File: src/rtl/multiword_adder_ctrl.sv
// Multi-word add/subtract controller: processes one N-bit word per cycle
// through a single ripple-carry adder and publishes the full result at completion.
module multiword_adder_ctrl #(
  parameter int N     = 8,
  parameter int WORDS = 4
) (
  input  logic                 clk,
  input  logic                 rst_n,
  input  logic                 start,
  input  logic                 sub,
  input  logic                 abort,
  input  logic [N*WORDS-1:0]   a,
  input  logic [N*WORDS-1:0]   b,
  input  logic                 c_in,
  output logic                 ready,
  output logic                 done,
  output logic [N*WORDS-1:0]   sum,
  output logic                 c_out
);

  localparam int IW = (WORDS > 1) ? $clog2(WORDS) : 1;
  localparam logic [IW-1:0] LAST_IDX = IW'(WORDS - 1);

  typedef enum logic [1:0] {
    IDLE = 2'd0,
    RUN  = 2'd1,
    DONE = 2'd2
  } state_t;

  state_t               r_state;
  state_t               w_stateNext;
  logic [N*WORDS-1:0]   r_a;
  logic [N*WORDS-1:0]   r_b;
  logic                 r_sub;
  logic [IW-1:0]        r_idx;
  logic                 r_carry;
  logic [N*WORDS-1:0]   r_work;
  logic [N*WORDS-1:0]   r_sum;
  logic                 r_cOut;

  logic [N-1:0]         w_aWord;
  logic [N-1:0]         w_bWord;
  logic [N-1:0]         w_res;
  logic                 w_cy;
  logic [N*WORDS-1:0]   w_workNext;
  logic                 w_accept;
  logic                 w_lastWord;

  assign w_accept   = (r_state == IDLE) && start;
  assign w_lastWord = (r_idx == LAST_IDX);
  assign ready      = (r_state == IDLE);
  assign done       = (r_state == DONE);
  assign sum        = r_sum;
  assign c_out      = r_cOut;

  // One word slice per cycle; subtraction is A + ~B with the carry preloaded to 1.
  always_comb begin
    w_aWord    = r_a[r_idx*N +: N];
    w_bWord    = r_sub ? ~r_b[r_idx*N +: N] : r_b[r_idx*N +: N];
    {w_cy, w_res} = {1'b0, w_aWord} + {1'b0, w_bWord} + (N+1)'(r_carry);
    w_workNext = r_work;
    w_workNext[r_idx*N +: N] = w_res;
  end

  always_comb begin
    w_stateNext = r_state;
    case (r_state)
      IDLE: if (start) w_stateNext = RUN;
      RUN: begin
        if (abort)           w_stateNext = IDLE;
        else if (w_lastWord) w_stateNext = DONE;
      end
      DONE:    w_stateNext = IDLE;
      default: w_stateNext = IDLE;
    endcase
  end

  always_ff @(posedge clk or negedge rst_n) begin
    if (!rst_n) r_state <= IDLE;
    else        r_state <= w_stateNext;
  end

  // Result registers only move on a non-aborted final word, so partial sums stay hidden.
  always_ff @(posedge clk or negedge rst_n) begin
    if (!rst_n) begin
      r_a     <= '0;
      r_b     <= '0;
      r_sub   <= 1'b0;
      r_idx   <= '0;
      r_carry <= 1'b0;
      r_work  <= '0;
      r_sum   <= '0;
      r_cOut  <= 1'b0;
    end else if (w_accept) begin
      r_a     <= a;
      r_b     <= b;
      r_sub   <= sub;
      r_idx   <= '0;
      r_carry <= sub ? 1'b1 : c_in;
    end else if ((r_state == RUN) && !abort) begin
      r_work  <= w_workNext;
      r_carry <= w_cy;
      r_idx   <= r_idx + 1'b1;
      if (w_lastWord) begin
        r_sum  <= w_workNext;
        r_cOut <= w_cy;
      end
    end
  end

endmodule

File: config.mk
export PLATFORM = ihp-sg13g2
export DESIGN_NAME = multiword_adder_ctrl
export DESIGN_NICKNAME = d
export VERILOG_FILES = /design/src/rtl/multiword_adder_ctrl.sv
export SDC_FILE = /design/constraint.sdc
export NUM_CORES = 1
export LEC_CHECK = 0
export BUFFER_PORTS_ARGS = -buffer_cell sg13g2_buf_2
export CAP_MARGIN = 20
export CORE_ASPECT_RATIO = 0.8
export CORE_MARGIN = 17
export CORE_UTILIZATION = 50
export CTS_CLUSTER_SIZE = 8
export DETAILED_ROUTE_END_ITERATION = 16
export PLACE_DENSITY = 0.77
export SYNTH_ARGS = -nofsm -noshare
export SYNTH_HDL_FRONTEND = slang
export SYNTH_SLANG_ARGS = --single-unit
File: constraint.sdc
create_clock -name clk -period 1.9 [get_ports clk]
set_input_delay 0 -clock clk [delete_from_list [all_inputs] [get_ports clk]]
set_output_delay 0 -clock clk [all_outputs]
set_load 0.02 [all_outputs]
Word-level counts from Yosys, hierarchy flattened
Cells that the tools add are included.
W data, S select, Z words.
{"block": "totals", "ff_bits": 135, "latchBits": 0, "ramBits": 0, "romBits": 0, "input_bits": 70, "elab_cells": 43, "n_memories": 0}
{"block": "classes", "add_sub_neg": 4, "n_mul": 0, "div": 0, "order_cmp": 0, "eq_ne": 5, "shifts": 4, "muxes": 11, "n_bitwise": 2, "n_reduce_logical": 8}
{"op": "$shiftx A32 B6 Y8", "count": 2}
{"op": "$neg A5 Y34", "count": 1}
{"op": "$shift A8 B34 Y32 const A", "count": 1}
{"op": "$shiftx A8 B34 Y32", "count": 1}
{"op": "$bwmux W32", "count": 1}
{"op": "$mux W2", "count": 5}
{"op": "$add A8 B8 Y9", "count": 1}
{"op": "$add A9 B1 Y9", "count": 1}
{"op": "$mux W8", "count": 1}
{"op": "$not A8 Y8", "count": 1}
{"op": "$eq A2 B2 Y1 const B", "count": 2}
{"op": "$pmux W2 S2", "count": 1}
{"op": "$reduce_and A2 Y1", "count": 2}
{"op": "$mux W1", "count": 3}
{"op": "$ne A3 B3 Y1 const B", "count": 1}
{"op": "$reduce_and A3 Y1", "count": 1}
{"op": "$add A2 B1 Y2 const B", "count": 1}
{"op": "$eq A2 B1 Y1 const B", "count": 1}
{"op": "$logic_and A1 B1 Y1", "count": 2}
{"op": "$logic_not A2 Y1", "count": 1}
{"op": "$ne A2 B2 Y1 const B", "count": 1}
{"op": "$reduce_bool A2 Y1", "count": 1}
{"op": "$logic_not A1 Y1", "count": 1}
{"op": "$not A1 Y1", "count": 1}

Longest topological paths before layout
{"block": "logic_depth", "ltp_word": 7, "mapped_depth": 14, "depth_no_buf": 10}

Worst setup path before layout
Ideal clock, no wire load.
{"block": "synth_path", "kind": "reg-to-reg", "startpoint": "register r_idx[0]", "endpoint": "register r_work[15]", "setup_time_ps": 118, "arrival_ps": 1858, "required_time_ps": 1782, "slack_ps": -76, "path_stages_with_launch": 14, "path_buffers": 3, "period_less_slack_ps": 1976, "cell_sequence": "dfrbpq_1 > buf_8 > buf_16 > mux4_1 > nor3_1 > nor2_1 > a22oi_1 > buf_1 > nor4_1 > nor4_2 > nand4_1 > and4_1 > a221oi_1 > mux2_1"}
{"block": "synth_via", "elab_chain_len": 7, "word_cells_on_any_way": 10, "cone_classes": "3 x add/sub; 4 x shift; 2 x mux; 1 x bitwise"}
{"item": "start, declared", "line_no": "35", "rtl": "logic [IW-1:0] r_idx;"}
{"item": "start signal, assigned", "line_no": "103", "rtl": "r_idx <= r_idx + 1'b1;"}
{"item": "$shiftx A32 B6 Y8", "line_no": "59", "rtl": "w_bWord = r_sub ? ~r_b[r_idx*N +: N] : r_b[r_idx*N +: N];"}
{"item": "$not A8 Y8", "line_no": "59"}
{"item": "$mux W8", "line_no": "59"}
{"item": "$add A8 B8 Y9", "line_no": "60", "rtl": "{w_cy, w_res} = {1'b0, w_aWord} + {1'b0, w_bWord} + (N+1)'(r_carry);"}
{"item": "$add A9 B1 Y9", "line_no": "60"}
{"item": "$shiftx A8 B34 Y32", "line_no": "62", "rtl": "w_workNext[r_idx*N +: N] = w_res;"}
{"item": "$bwmux W32 *", "line_no": "62"}
{"item": "end signal, assigned", "line_no": "101", "rtl": "r_work <= w_workNext;"}
{"item": "end, declared", "line_no": "37", "rtl": "logic [N*WORDS-1:0] r_work;"}
Every way passes the cells marked *; elsewhere a longest branch is shown, timed or not.
A chain may end at the register's enable or synchronous reset.

Final worst setup path
{"block": "layout_path", "startpoint": "register r_idx[0]", "endpoint": "register r_sum[31] (netlist: sum[31])"}
{"block": "layout_via", "elab_chain_len": 7, "word_cells_on_any_way": 12, "cone_classes": "3 x add/sub; 1 x eq/ne; 4 x shift; 2 x mux; 1 x bitwise; 1 x reduce/logical"}
{"item": "$shiftx A32 B6 Y8", "line_no": "59"}
{"item": "$not A8 Y8", "line_no": "59"}
{"item": "$mux W8", "line_no": "59"}
{"item": "$add A8 B8 Y9", "line_no": "60"}
{"item": "$add A9 B1 Y9", "line_no": "60"}
{"item": "$shiftx A8 B34 Y32", "line_no": "62"}
{"item": "$bwmux W32", "line_no": "62"}
{"item": "end signal, assigned", "line_no": "105", "rtl": "r_sum <= w_workNext;"}
{"item": "end, declared", "line_no": "38", "rtl": "logic [N*WORDS-1:0] r_sum;"}
Several ways; a longest one is shown, not always the timed one.

==> results.md <==
- Synth top area cells: dfrbpq_1, mux2_1, mux4_1, o21ai_1, xnor2_1
- Clk buf depth: 3
- Multi-input logic area: 4230 um^2
- DRT Pass-1 Iters: 5
- Most common cell after layout, fill and taps aside: dfrbpq_1
- Mapped Cells: around 470
- Final WS setup: -0.335 ns
- Worst Hold Path Cells: 5
- Register area: 6220 um^2
- Critical path's top delay family: simple AND/OR/NAND/NOR gates
- Worst-Margin Slew: 0.530 ns
- Core ar.: approximately 21000 um^2
- Outcome: finished, violations left
- Failing checks: fanout limit, setup timing
- RR Startpoint: r_idx[0]
- # setup viols final: 22
- TritonCTS clock tree: built
- CTS Buf Count: slightly below 50
- Antenna cell count: 0
- Reg2Reg Depth: 13
- Layout Nets: 837
- Fin util: 70.9%
- WL per Instance: 30.4 um
- Layout area overhead: 38.2%
- Max-cap violations: 0
- Placer Congestion: 0.517
- Vias in the first global route: 4984
- Clk root buf: buf_8
- H-tree levels: 5
- Clock Latency Late Sink: 0.36 ns
- CP Cell Sequence: buf_8, mux4_1, or2_1, a21o_1, a22oi_1, buf_2, nor4_1, nor4_2, nand4_1, and4_1, a221oi_1, buf_2, mux2_1
- Initial antenna violation count: 0
- Routed wl Metal4: 915 um
- Synth Cell Area: 10800 um^2
- Achievable Freq: 447 MHz
- Worst Path Buf+Inv: 3
- Worst Min Path Start: abort
- Cell Rows: 34
- Sequential area share after synthesis: 57.7%
- Largest net degree at the start of global routing: 17
- Final WL: 23.3 mm
- Final hold viol count: 0
- Distinct cells, synth: 33
- Most frequent cells in the layout: dfrbpq_1, buf_2, mux2_1
- CP max stage cell: mux4_1
- Via count: 4781
- Gr ovfl total: 0
- Max-fanout violation count: 1
- Peak supply drop: 12.5 mV
- Share of post-route cells with drive strength above 1: 23.2%
- Post-DP HPWL: 15.3 mm
- Pwr per Cell Area: around 900 nW/um^2
- Hold Crit Class: primary input to flop
- Area leader, netlist: dfrbpq_1
- Setup CP Type: flop to flop
- Max-slew violations: 0
- Yosys top cell area share: 57.7%
- Syn Area/Cell: 23.0 um^2
- IO Pins: 105
- First-pass GRT wire length: 35.8 mm
- Clock transition at path regs: 0.02 ns
- Initial DRC count: 249
- Ys Warns: 1
- DR WL Metal3: 8.98 mm
- Crit share post-route: 118%
- Fillers: around 840
- Starting Density: 51.3%
- Setup TNS: -5.48 ns
- Wire length on Metal2: 13.4 mm
- Total GRT Usage: about 9.7%
- DRC viols: 0
- Slew Limit Headroom: 78.9%
- Leakage: 536 nW
- Crit path top cell by count: buf_2
- Die X: 198 um
- Syn Nets: 539
- Worst path required time: 2.14 ns
- Tap cells: 0
- Seq cells post-synth: 127
- Crit-path max FO: 7
- Worst Skew: approximately 0.0053 ns
- Crit-path max cell delay: around 0.29 ns
- Min Tclk post-route: 2.23 ns
- Final ANT Viol Nets: 0
- Instance count on the critical path: 13
- Nature of the critical path endpoint: flop
- IO buf count: 104
- CTS sink cnt: around 130
- Worst r2r dst: sum[31]
- Crit start category: flop
- Die area: around 33000 um^2
- Die Ht: approximately 170 um
- CP arrival: 2.48 ns
- Ys flop type: dfrbpq_1
- R2r setup slk: -0.33 ns
- Hold Crit Endpoint: r_idx[0]
- Vias per inst: 6.24
- RSZ-0062 raised after global routing: yes
[cells by family (layout without fill, tap and decap cells)]
kind of cell           after synthesis  in the layout  share of synthesized area, %
flip-flops                         127            127                          57.7
multiplexers                       118            118                          22.8
AND/OR/NAND/NOR                    107            107                          8.73
AO/OA/AOI/OAI                       56             56                          5.15
buffers and inverters               44            341                          3.36
XOR/XNOR                            17             17                          2.29
[registers in the layout (all words and copies together) (netlist names)]
register,cells
r_idx,2
sum,32
r_carry,1
r_work,24
r_b,32
r_a,32
c_out,1
r_sub,1
r_state,2
[power breakdown]
group,internal [W],switching (W)
Sequential,0.00494,0.000399
Combinational,0.00210,0.00225
Clock,0.00249,0.000970
Total,0.00953,0.00362
[layer usage]
layer / up-vias / GRT usage [%] / part of all wire [%]
Metal5: - / 0 / 0.14
Metal4: 3 / 0.0837 / 3.9
Metal3: 146 / 13.7 / 39
Metal2: 2240 / 26.6 / 57
Metal1: 2392 / - / -
[synth_stat cells (2+ instances only)]
| cell type | n |
|---|---|
| buf_2 | 2 |
| nand3_1 | 8 |
| xor2_1 | 2 |
| mux4_1 | 16 |
| xnor2_1 | 15 |
| nand2_1 | 24 |
| nor2_1 | 28 |
| nand4_1 | 6 |
| nor2b_1 | 3 |
| nand2b_1 | 5 |
| buf_1 | 27 |
| mux2_1 | 102 |
| o21ai_1 | 29 |
| nand3b_1 | 2 |
| a21oi_1 | 15 |
| nor3_1 | 13 |
| and2_1 | 7 |
| inv_1 | 12 |
| a221oi_1 | 3 |
| a21o_1 | 8 |
| dfrbpq_1 | 127 |
| nor4_1 | 3 |
| and4_1 | 2 |
[worst register-to-register path: cells and delay by family (launching register included)]
kind	cells	stage delay, ns
buffers and inverters	3	0.38
DFF	1	0.19
AOI/OAI and AO/OA	3	0.45
and+or+nand+nor	5	0.73
muxes	2	0.39
[through the flow]
step	cell area [um^2]	hold slack [ns]	cells	worst slack [ns]	total power, W
floorplan	10800	0.0956	469	-0.0516	0.00798
global placement	12200	0.188	640	-0.134	0.00917
detailed placement	12200	0.189	640	-0.233	0.00931
CTS	14900	0.00199	764	-0.216	0.0130
global route	14900	0.0303	766	-0.463	0.0138
finish	14900	0.0213	766	-0.335	0.0131
[timing repair]
item	CTS	global route
resized for setup	4	6
cloned	0	0
pin swaps	20	2
setup buffers	7	2
setup endpoints to repair	22	23
hold endpoints to repair	67	0
hold buffers	68	0
[area by class of cell]
class / instances / area share [%]
clock buffers: 49 / 10.1
multi-input cells: 298 / 28.4
clock inverters: 1 / 0.0365
flip-flops and latches: 127 / 41.7
repair buffers: 279 / 19.3
inverters: 12 / 0.450
[how the worst max path moves through the flow]
stage,start,slack [ns],end
floorplan,r_idx[0],-0.05,r_work[15]
global placement,r_idx[0],-0.13,r_work[15]
detailed placement,r_idx[0],-0.23,sum[31]
CTS,r_idx[0],-0.22,r_work[15]
global route,r_idx[0],-0.46,sum[31]
finish,r_idx[0],-0.33,sum[31]
Power figures use the tool's default switching activity.
